[src/rtl/arty_pkg.sv]
// Shared board types for the Arty slice: scratch-memory addressing/storage
// plus the arbitration types used by mem_arbiter.
package arty_pkg;

    localparam int MemDepth = 8;
    localparam int MaxReq   = 4;

    typedef logic [2:0]                 MemAddr;
    typedef logic [7:0]                 MemDataT;
    typedef MemDataT [MemDepth-1:0]     MemType;

    typedef enum logic [1:0] {
        IDLE,
        ACCESS,
        ACK
    } ArbStateT;

endpackage

[src/rtl/mem_arbiter_rr_pick.sv]
// Combinational grantee selection for mem_arbiter: round-robin after `last`,
// or lowest-index-wins when MEM_ARB_FIXED_PRIO_EN is defined.
module rr_pick
    import arty_pkg::*;
#(
    parameter int NumReq = 2,
    parameter int IdxW   = (NumReq > 1) ? $clog2(NumReq) : 1
) (
    input  logic [NumReq-1:0] req,
    input  logic [IdxW-1:0]   last,
    output logic [IdxW-1:0]   idx,
    output logic              valid
);

`ifdef MEM_ARB_FIXED_PRIO_EN
    logic unused_last;
    assign unused_last = ^last;

    always_comb begin
        idx   = '0;
        valid = 1'b0;
        for (int i = NumReq - 1; i >= 0; i--) begin
            if (req[i]) begin
                idx   = IdxW'(i);
                valid = 1'b1;
            end
        end
    end
`else
    // cand[k] is the index examined k+1 places after the previous grantee.
    logic [IdxW-1:0] cand [NumReq];

    generate
        for (genvar gi = 0; gi < NumReq; gi++) begin : g_cand
            assign cand[gi] = IdxW'((int'(last) + gi + 1) % NumReq);
        end
    endgenerate

    // Descending scan so the nearest candidate overrides the farther ones.
    always_comb begin
        idx   = '0;
        valid = 1'b0;
        for (int i = NumReq - 1; i >= 0; i--) begin
            if (req[cand[i]]) begin
                idx   = cand[i];
                valid = 1'b1;
            end
        end
    end
`endif

endmodule

[src/rtl/mem_arbiter.sv]
// Req/ack arbiter owning the 8-byte scratch memory; IDLE -> ACCESS -> ACK.
// Define MEM_ARB_FIXED_PRIO_EN for fixed priority instead of round-robin.
module mem_arbiter
    import arty_pkg::*;
#(
    parameter  int      NumReq    = 2,
    parameter  MemDataT ResetByte = 8'h00,
    localparam int      IdxW      = $clog2(NumReq)
) (
    input  logic                  clk,
    input  logic                  reset,
    input  logic [NumReq-1:0]     req_i,
    input  logic [NumReq-1:0]     we_i,
    input  MemAddr [NumReq-1:0]   addr_i,
    input  MemDataT [NumReq-1:0]  wdata_i,
    output logic [NumReq-1:0]     ack_o,
    output MemDataT               rdata_o,
    output logic [IdxW-1:0]       gnt_id_o,
    output logic                  busy_o,
    output MemType                mem_o
);

    generate
        if (NumReq < 2 || NumReq > MaxReq) begin : g_bad_numreq
            $error("mem_arbiter: NumReq must be in 2..%0d", MaxReq);
        end
    endgenerate

    ArbStateT          state_reg;
    logic [IdxW-1:0]   gnt_reg;
    logic [NumReq-1:0] ack_reg;
    MemDataT           rdata_reg;
    MemType            mem_reg;

    logic [IdxW-1:0]   pick_idx;
    logic              pick_valid;
    logic [IdxW-1:0]   pick_last;

`ifdef MEM_ARB_FIXED_PRIO_EN
    assign pick_last = '0;
`else
    logic [IdxW-1:0]   last_reg;
    assign pick_last = last_reg;
`endif

    rr_pick #(
        .NumReq (NumReq),
        .IdxW   (IdxW)
    ) u_pick (
        .req   (req_i),
        .last  (pick_last),
        .idx   (pick_idx),
        .valid (pick_valid)
    );

    always_ff @(posedge clk or posedge reset) begin
        if (reset) begin
            state_reg <= IDLE;
            gnt_reg   <= '0;
            ack_reg   <= '0;
            rdata_reg <= '0;
            mem_reg   <= {MemDepth{ResetByte}};
`ifndef MEM_ARB_FIXED_PRIO_EN
            // Start "after" the last index so requester 0 wins the first tie.
            last_reg  <= IdxW'(NumReq - 1);
`endif
        end else begin
            case (state_reg)
                IDLE: begin
                    ack_reg <= '0;
                    if (pick_valid) begin
                        gnt_reg   <= pick_idx;
                        state_reg <= ACCESS;
                    end
                end
                ACCESS: begin
                    if (we_i[gnt_reg]) begin
                        mem_reg[addr_i[gnt_reg]] <= wdata_i[gnt_reg];
                        rdata_reg                <= wdata_i[gnt_reg];
                    end else begin
                        rdata_reg <= mem_reg[addr_i[gnt_reg]];
                    end
`ifndef MEM_ARB_FIXED_PRIO_EN
                    last_reg <= gnt_reg;
`endif
                    ack_reg          <= '0;
                    ack_reg[gnt_reg] <= 1'b1;
                    state_reg        <= ACK;
                end
                ACK: begin
                    ack_reg   <= '0;
                    state_reg <= IDLE;
                end
                default: begin
                    ack_reg   <= '0;
                    state_reg <= IDLE;
                end
            endcase
        end
    end

    assign ack_o    = ack_reg;
    assign rdata_o  = rdata_reg;
    assign gnt_id_o = gnt_reg;
    assign busy_o   = (state_reg != IDLE);
    assign mem_o    = mem_reg;

endmodule

[config.mk]
export PLATFORM = ihp-sg13g2
export DESIGN_NAME = mem_arbiter
export DESIGN_NICKNAME = d
export VERILOG_FILES = /design/src/rtl/arty_pkg.sv /design/src/rtl/mem_arbiter_rr_pick.sv /design/src/rtl/mem_arbiter.sv
export SDC_FILE = /design/constraint.sdc
export NUM_CORES = 1
export LEC_CHECK = 0
export BUFFER_PORTS_ARGS = -buffer_cell sg13g2_buf_2
export CAP_MARGIN = 5
export CORE_MARGIN = 20
export CORE_UTILIZATION = 54
export DETAILED_ROUTE_END_ITERATION = 7
export PLACE_DENSITY = 0.82
export REMOVE_ABC_BUFFERS = 1
export SKIP_CTS_REPAIR_TIMING = 1
export SLEW_MARGIN = 10
export SYNTH_ARGS = -nofsm -noshare
export SYNTH_HDL_FRONTEND = slang
export SYNTH_SLANG_ARGS = --single-unit
export TNS_END_PERCENT = 10
[constraint.sdc]
create_clock -name clk -period 2.2 [get_ports clk]
set_clock_uncertainty 0.15 [all_clocks]
set_input_delay 0.11 -clock clk [delete_from_list [all_inputs] [get_ports clk]]
set_output_delay 0.11 -clock clk [all_outputs]
set_load 0.005 [all_outputs]
Yosys cells after proc, flatten, opt, wreduce, memory -nomap -nowiden --
Index checks and enable logic that the tools add are counted.
Operators by class: add/sub/neg operators 2, order comparisons 6, equal/unequal tests 2, muxes and demuxes 25, reduce and logical (&&, ||, !) cells 6
Operators with widths (count):
- $bwmux 64 | 1
- $mux 8 | 5
- $bmux 8 s3 | 1
- $demux 8 s3 | 1
- $mux 1 | 11
- $lt 1x2->1 const B | 3
- $mux 3 | 2
- $lt 3x4->1 const B | 1
- $mux 2 | 2
- $pmux 2 s2 | 1
- $reduce_and 2->1 | 2
- $ge 3x1->1 const B | 1
- $add 1x1->1 const B | 2
- $eq 2x1->1 const B | 1
- $logic_and 1x1->1 | 2
- $logic_not 2->1 | 1
- $ne 2x2->1 const B | 1
- $reduce_bool 2->1 | 1
- $demux 1 s1 | 1
- $ge 1x1->1 const B | 1
Storage, ports and cells: register bits 78, bits of input ports 28, output and inout port bits 76, logic and storage cells 54

Depth between registers and ports, before layout --
Gate-level depths: netlist of the first run.
depth after elaboration 8, gate-level depth with buffers 8, gate-level depth less buffers 6

By module --
From an unflattened synthesis of the first run, not the netlist that was laid out.
Second synthesis, totals: cells, all modules 335, area total of the unflattened synthesis 7180.9 µm²
Modules (own cells, without submodules):
- mem_arbiter | times used 1, cells an instance 332, area each 7157.4 µm², seq. area each 3821.1 µm²
- rr_pick | times used 1, cells an instance 3, area each 23.6 µm², seq. area each 0.0 µm²

Least setup slack after synthesis of the first run --
Ideal clock, no wire load.
path type register to register, start register gnt_reg (netlist: gnt_id_o), end register mem_reg, in the netlist mem_o[16], setup time 0.122 ns, arrival 1.062 ns, required time 1.928 ns, slack 0.866 ns, stages on the path, launching flop included 7, path buffers 2, clock period less this slack 1.334 ns, path through dfrbpq_1 > buf_8 > mux2_2 > nand3b_1 > nor2b_2 > buf_8 > mux2_1
On the way: cells in the longest elaborated chain, start to end 7, elaborated cells between the ends (all ways) 13, those cells by class order compare (2); mux (9); reduce/logical (2)
RTL lines:
- start: declaration | line mem_arbiter.sv:30 | logic [IdxW-1:0] gnt_reg;
- start signal: assignment | line mem_arbiter.sv:72 | gnt_reg <= pick_idx;
- $mux 3 (implied by the code) (2 in series) | line mem_arbiter.sv:78 | mem_reg[addr_i[gnt_reg]] <= wdata_i[gnt_reg];
- $lt 3x4->1 (implied by the code) / $ge 3x1->1 (equally long branches) | line mem_arbiter.sv:78
- $logic_and 1x1->1 (implied by the code) | line mem_arbiter.sv:78
- $mux 8 (implied by the code) | line mem_arbiter.sv:78
- $demux 8 s3 | line mem_arbiter.sv:78
- $bwmux 64 | line mem_arbiter.sv:78
- end signal: assignment | line mem_arbiter.sv:62 | mem_reg <= {MemDepth{ResetByte}};
- end signal: indexed assignment | line mem_arbiter.sv:78
- end: declaration | line mem_arbiter.sv:33 | MemType mem_reg;
Parallel ways exist; a longest one is shown, timed or not. The select of a mux whose other input is x is not followed. A chain may end at the register's enable or synchronous reset.

Worst setup path after layout of the first run --
start register gnt_reg (netlist: gnt_id_o), end register mem_reg, in the netlist mem_o[24]
The elaborated chain is that of the path after synthesis.

==> impl_metrics.csv, run 1 <==
group,metric,value,unit
timing,hold_ws,0.00937,ns
final_layout,final_cells,486,
final_layout,nFillCells,522,
run,maxCapViolCount,0,
timing,finalHoldViolations,0,
routing,drt_pre_antenna_iters,4,
clocking,root_buffer,"buf_4",
worst_setup_path,required,2.26,ns
worst_setup_path,cp_max_fo,7,
routing,wirelength,17.2,mm
clocking,clock_path_buffers,2,
timing,final_max_slew_viol_count,0,
outcome,violations,"max-fanout violations",
worst_setup_path,critPathSlowestCell,"nor2b_2",
timing,grt_setup_unrepaired,"no",
floorplanning,taps,0,
yosys,netlist_instances,326,
power,switching_share,26.6,%
routing,dr_total_vias,3265,
power,comb_power_share,29.7,%
worst_setup_path,end_kind,"flip-flop",
yosys,synth_area,6800,um^2
yosys,synth-seq-area-share,56.2,%
floorplanning,io_pins,104,
global_routing,grt_pass1_wl,24.7,mm
power,clkPwrFrac,15.7,%
yosys,synth.avg_cell_area,20.9,um^2
final_layout,largest_reg_flops,64,
global_routing,grt_pass1_vias,3231,
timing,fin_crit_sh,85.5,%
global_routing,grtUsageTotal,9.77,%
worst_setup_path,regToRegSetupSlack,0.32,ns
timing,drv_fanout,1,
worst_setup_path,critical_path.most_common_cell,"buf_1",
outcome,status,"finished, violations left",
clocking,cts_tree,"done",
final_layout,final_common_cell,"buf_2",
worst_setup_path,worstPathCellList,"buf_1, buf_1, nand3b_1, o21ai_1, nor2b_2, buf_1, mux2_1",
final_layout,regArea,3820,um^2
routing,drt_iter0_drc,298,
power,p_leak,275,nW
worst_setup_path,arrival,1.94,ns
timing,max_freq,0.532,GHz
worst_setup_path,crit_path_start_kind,"flip-flop",
final_layout,multi_input_area,2600,um^2
clocking,clkTransAtPathRegs,0.03,ns
clocking,htree_levels,4,
routing,wl_per_cell,35.3,um
floorplanning,die_w,152,um
clocking,clock_latency,0.33,ns
global_routing,grt_max_degree,17,
clocking,cts_num_sinks,78,
yosys,yosysWarnings,1,
timing,worst_pin_slew,0.324,ns
routing,drc,0,
floorplanning,row_count,28,
final_layout,layout_common_cells,"buf_2 (105), dfrbpq_1 (78), mux2_1 (51)",
final_layout,n_antenna_cell,0,
worst_setup_path,crit_type,"reg -> reg",
final_layout,layout-drive-gt1-share,27.6,%
routing,vias_per_cell,6.72,
timing,finalSetupViolCount,0,
timing,setup_tns,0,ns
floorplanning,coreArea,11800,um^2
power,p_per_area,694,nW/um^2
placed_design,io_buffers,103,
power,seqPwrFrac,54.5,%
floorplanning,die_height,152,um
power,ir_drop,0.00905,V
power,p_int,4.29,mW
routing,postRouteAntennaNets,0,
global_routing,antenna_found_initial,0,
worst_setup_path,slowest_delay,0.34,ns
min_path,min_path_type,"in -> reg",
final_layout,nets,514,
clocking,cts_inserted_buffers,17,
placed_design,dpl.cell_count,449,
timing,period_minus_slack,1.88,ns
timing,max-slew-margin-rel,87.1,%
floorplanning,start_util,57.5,%
placed_design,dp_hpwl,13.1,mm
global_routing,grt_overflow,0,
final_layout,syn2layout_area_growth,23.8,%
yosys,yosysUniqueCellTypes,27,
placed_design,globalplace.congestion,0.590,
power,power_switching,1.56,mW
yosys,synth-seq-cells,78,
floorplanning,dieArea,23200,um^2
-- layout make-up --
class	count	share of cell area, %
clock inverter	2	0.129
timing repair buffer	167	18.6
multi-input combinational	216	30.9
clock buffer	17	4.65
inverter	6	0.409
sequential	78	45.4
-- metal layers --
metal	global-route usage, %	vias up	wire length, um
Metal5	0	-	85
Metal4	0.138	6	1020
Metal3	15.8	146	7830
Metal2	24.1	1542	8230
Metal1	-	1571	-
-- worst paths after layout --
check / cells past startpoint / endpoint / start
min: 6 / rdata_o[6]$_DFFE_PP0P_ / wdata_i[6]
min in group asynchronous: 3 / mem_o[5]$_DFFE_PP0P_ / reset
max reg2reg: 7 / mem_o[24]$_DFFE_PP0P_ / gnt_id_o$_DFFE_PP0P_
max: 7 / mem_o[24]$_DFFE_PP0P_ / gnt_id_o$_DFFE_PP0P_
min reg2reg: 2 / mem_o[23]$_DFFE_PP0P_ / mem_o[23]$_DFFE_PP0P_
max in group asynchronous: 6 / mem_o[46]$_DFFE_PP0P_ / reset
-- power by group through the flow --
stage | clock (mW) | sequential [mW] | combinational [mW]
CTS | 0.926 | 3.19 | 1.67
global placement | 0 | 3.19 | 1.61
detailed placement | 0 | 3.20 | 1.66
global route | 0.978 | 3.25 | 1.88
floorplan | 0 | 3.14 | 0.777
finish | 0.918 | 3.19 | 1.74
-- worst max-delay path: cells and delay by family, from the launching register on --
family / cells / cell delay (ns)
compound gates: 1 / 0.14
buf+inv: 3 / 0.58
flops: 1 / 0.23
mux: 1 / 0.20
simple gates: 2 / 0.45
-- through the flow --
stage / instance area, um^2 / power (mW) / setup slack [ns] / util (%)
3_5_place_dp: 7730 / 4.86 / 0.396 / 65.3
3_3_place_gp: 7730 / 4.80 / 0.430 / 65.3
5_1_grt: 8420 / 6.11 / 0.228 / 71.2
4_1_cts: 8130 / 5.78 / 0.373 / 68.7
6_report: 8420 / 5.85 / 0.319 / 71.2
2_1_floorplan: 6460 / 3.91 / 0.378 / -
-- cells by family after synthesis --
family	count (synthesis)	share of synthesized area, %
flops	78	56.2
buf+inv	32	5.60
mux	52	13.9
simple gates	72	9.39
compound gates	92	14.9
-- Yosys cell counts, drive strengths merged --
cell type | number | share of area, %
nor2 | 31 | 3.3
nand4 | 2 | 0.32
nand3b | 4 | 0.75
o21ai | 9 | 1.2
dfrbpq | 78 | 56
a221oi | 21 | 4.5
mux2 | 52 | 14
a22oi | 14 | 2.2
a21oi | 41 | 5.7
and2 | 3 | 0.40
nor2b | 11 | 1.8
nand2 | 8 | 0.85
nand3 | 2 | 0.27
and4 | 2 | 0.43
buf | 26 | 5.1
or2 | 2 | 0.27
nand2b | 7 | 1.0
inv | 6 | 0.51
a21o | 7 | 1.3
Note: power is estimated with default switching activity, not from simulation.
==> inputs of run 2 (changes only) <==
--- a/config.mk
+++ b/config.mk
@@ -5,10 +5,11 @@
 export SDC_FILE = /design/constraint.sdc
 export NUM_CORES = 1
 export LEC_CHECK = 0
-export BUFFER_PORTS_ARGS = -buffer_cell sg13g2_buf_2
+export BUFFER_PORTS_ARGS = -buffer_cell sg13g2_buf_1
 export CAP_MARGIN = 5
 export CORE_MARGIN = 20
 export CORE_UTILIZATION = 54
+export CTS_CLUSTER_DIAMETER = 60
 export DETAILED_ROUTE_END_ITERATION = 7
 export PLACE_DENSITY = 0.82
 export REMOVE_ABC_BUFFERS = 1
==> run 2 against run 1 <==
First-iteration DRC count shrank 31%. Critical path type unchanged. Highest routed layer is now Metal4. Maximum frequency up 1.5%. Non-clock buffer count is the same. Critical path depth down 1. Setup slack better by 0.028 ns. Flip-flop and latch count unchanged. Critical endpoint is now mem_o[10]$_DFFE_PP0P_. The flow finishes with violations (negative hold slack, max-fanout violations). Via count down 0.58%. Global-route usage is 0.29 points lower. Sequential power about the same.
==> impl_metrics.csv, run 2 (synthesized netlist as in run 1, its figures left out) <==
group,metric,value,unit
min_path,min_path_type,"in -> reg",
power,comb_power_share,28.1,%
final_layout,n_antenna_cell,0,
placed_design,io_buffers,103,
power,seqPwrFrac,55.8,%
power,p_leak,282,nW
timing,final_max_slew_viol_count,0,
clocking,clock_latency,0.34,ns
worst_setup_path,reg2reg_from,"gnt_id_o$_DFFE_PP0P_",
floorplanning,die_w,152,um
placed_design,dp_hpwl,13.0,mm
routing,wirelength,16.7,mm
floorplanning,start_util,57.5,%
routing,vias_per_cell,6.68,
power,power,5.68,mW
floorplanning,taps,0,
timing,max-slew-margin-rel,82.0,%
global_routing,grtUsageTotal,9.48,%
timing,grt_setup_unrepaired,"no",
final_layout,syn2layout_area_growth,21.1,%
worst_setup_path,required,2.27,ns
floorplanning,row_count,28,
power,p_int,4.15,mW
worst_setup_path,critical_path.most_common_cell,"buf_1",
power,p_per_area,690,nW/um^2
timing,max_freq,0.540,GHz
clocking,clkTransAtPathRegs,0.03,ns
power,switching_share,27.0,%
final_layout,layout-drive-gt1-share,6.38,%
routing,drt_pre_antenna_iters,4,
outcome,status,"finished, violations left",
timing,finalHoldViolations,1,
worst_setup_path,cp_max_fo,8,
global_routing,grt_overflow,0,
global_routing,grt_pass1_wl,24.1,mm
routing,drc,0,
final_layout,nets,514,
final_layout,final_common_cell,"buf_1",
worst_setup_path,worst-path-buf-inv,4,
floorplanning,io_pins,104,
global_routing,grt_pass1_vias,3239,
clocking,cts_num_sinks,78,
worst_setup_path,arrival,1.92,ns
worst_setup_path,regToRegSetupSlack,0.35,ns
timing,hold_ws,-0.00996,ns
global_routing,antenna_found_initial,0,
global_routing,grt_max_degree,17,
placed_design,globalplace.congestion,0.598,
clocking,clock_path_buffers,2,
run,maxCapViolCount,0,
worst_setup_path,r2r-end,"mem_o[10]$_DFFE_PP0P_",
worst_setup_path,path_delay_family,"buffers and inverters",
timing,fin_crit_sh,84.2,%
worst_setup_path,worstPathCellList,"buf_1, buf_1, buf_1, mux2_1, dlygate4sd3_1, mux2_1",
worst_setup_path,path_depth,6,
routing,wl_per_cell,34.3,um
power,clkPwrFrac,16.1,%
clocking,root_buffer,"buf_4",
final_layout,largest_reg_flops,64,
worst_setup_path,crit_start,"gnt_id_o$_DFFE_PP0P_",
outcome,violations,"negative hold slack, max-fanout violations",
worst_setup_path,endpoint,"mem_o[10]$_DFFE_PP0P_",
clocking,htree_levels,4,
final_layout,layout_common_cells,"buf_1 (147), dfrbpq_1 (78), mux2_1 (51)",
final_layout,multi_input_area,2600,um^2
timing,drv_fanout,1,
worst_setup_path,slowest_delay,0.41,ns
power,power_switching,1.53,mW
worst_setup_path,crit_path_start_kind,"flip-flop",
timing,period_minus_slack,1.85,ns
power,ir_drop,0.00581,V
routing,postRouteAntennaNets,0,
routing,dr_total_vias,3246,
timing,setup_tns,0,ns
floorplanning,die_height,152,um
routing,drt_iter0_drc,206,
worst_setup_path,end_kind,"flip-flop",
timing,worst_pin_slew,0.450,ns
worst_setup_path,reg2reg_depth,6,
worst_setup_path,crit_type,"reg -> reg",
floorplanning,coreArea,11800,um^2
final_layout,nFillCells,531,
final_layout,regArea,3820,um^2
floorplanning,dieArea,23200,um^2
clocking,cts_inserted_buffers,17,
clocking,cts_tree,"done",
timing,finalSetupViolCount,0,
worst_setup_path,critPathSlowestCell,"dlygate4sd3_1",
==> run 2: cell types whose count changed in the layout (fill, tap and decap cells not counted) <==
cell and delta:
buf_1 +103, buf_2 -103
==> run 2: routing by layer <==
metal | track usage (%) | wire length, um | vias to the layer above
Metal1 | - | - | 1569
Metal2 | 23.3 | 7830 | 1497
Metal3 | 15.3 | 7470 | 180
Metal4 | 0.236 | 1360 | 0
Metal5 | 0 | 0 | -
==> run 2: worst min path at each step <==
stage                                      from  slack [ns]  cells past startpoint                  endpoint
after global placement                 req_i[1]        0.15                      3  state_reg[0]$_DFFE_PP0P_
after floorplan                        req_i[1]        0.07                      2  state_reg[0]$_DFFE_PP0P_
after detailed placement  mem_o[31]$_DFFE_PP0P_        0.15                      2     mem_o[31]$_DFFE_PP0P_
after global routing                 wdata_i[9]       0.005                      3      mem_o[9]$_DFFE_PP0P_
after CTS                              req_i[1]       -0.19                      3  state_reg[0]$_DFFE_PP0P_
final                                wdata_i[6]       -0.01                      6    rdata_o[6]$_DFFE_PP0P_
==> run 2: worst register-to-register path, delay by kind of cell, from the launching register on <==
family	cells	stage delay (ns)
buffers and inverters	4	1.02
DFF	1	0.22
muxes	2	0.34
==> run 2: layout make-up <==
class | instances | area share, %
Clock inverter | 2 | 0.132
Sequential cell | 78 | 46.4
Inverter | 6 | 0.419
Timing Repair Buffer | 167 | 16.7
Multi-Input combinational cell | 216 | 31.6
Clock buffer | 17 | 4.76
==> run 2: per-stage QoR <==
step                      instances  util, %  worst slack (ns)  area (um^2)
after global placement          449     63.7             0.454         7540
final                           486     69.6             0.347         8240
after global routing            486     69.6             0.266         8240
after detailed placement        449     63.7             0.389         7540
after CTS                       468     67.1             0.370         7940
after floorplan                 300        -             0.378         6460
==> run 2: power by group through the flow <==
stage	Sequential [mW]	Clock, mW	Combinational (mW)
after global routing	3.23	0.961	1.76
after detailed placement	3.19	0	1.54
after CTS	3.17	0.918	1.56
after floorplan	3.14	0	0.777
after global placement	3.18	0	1.50
final	3.17	0.913	1.60
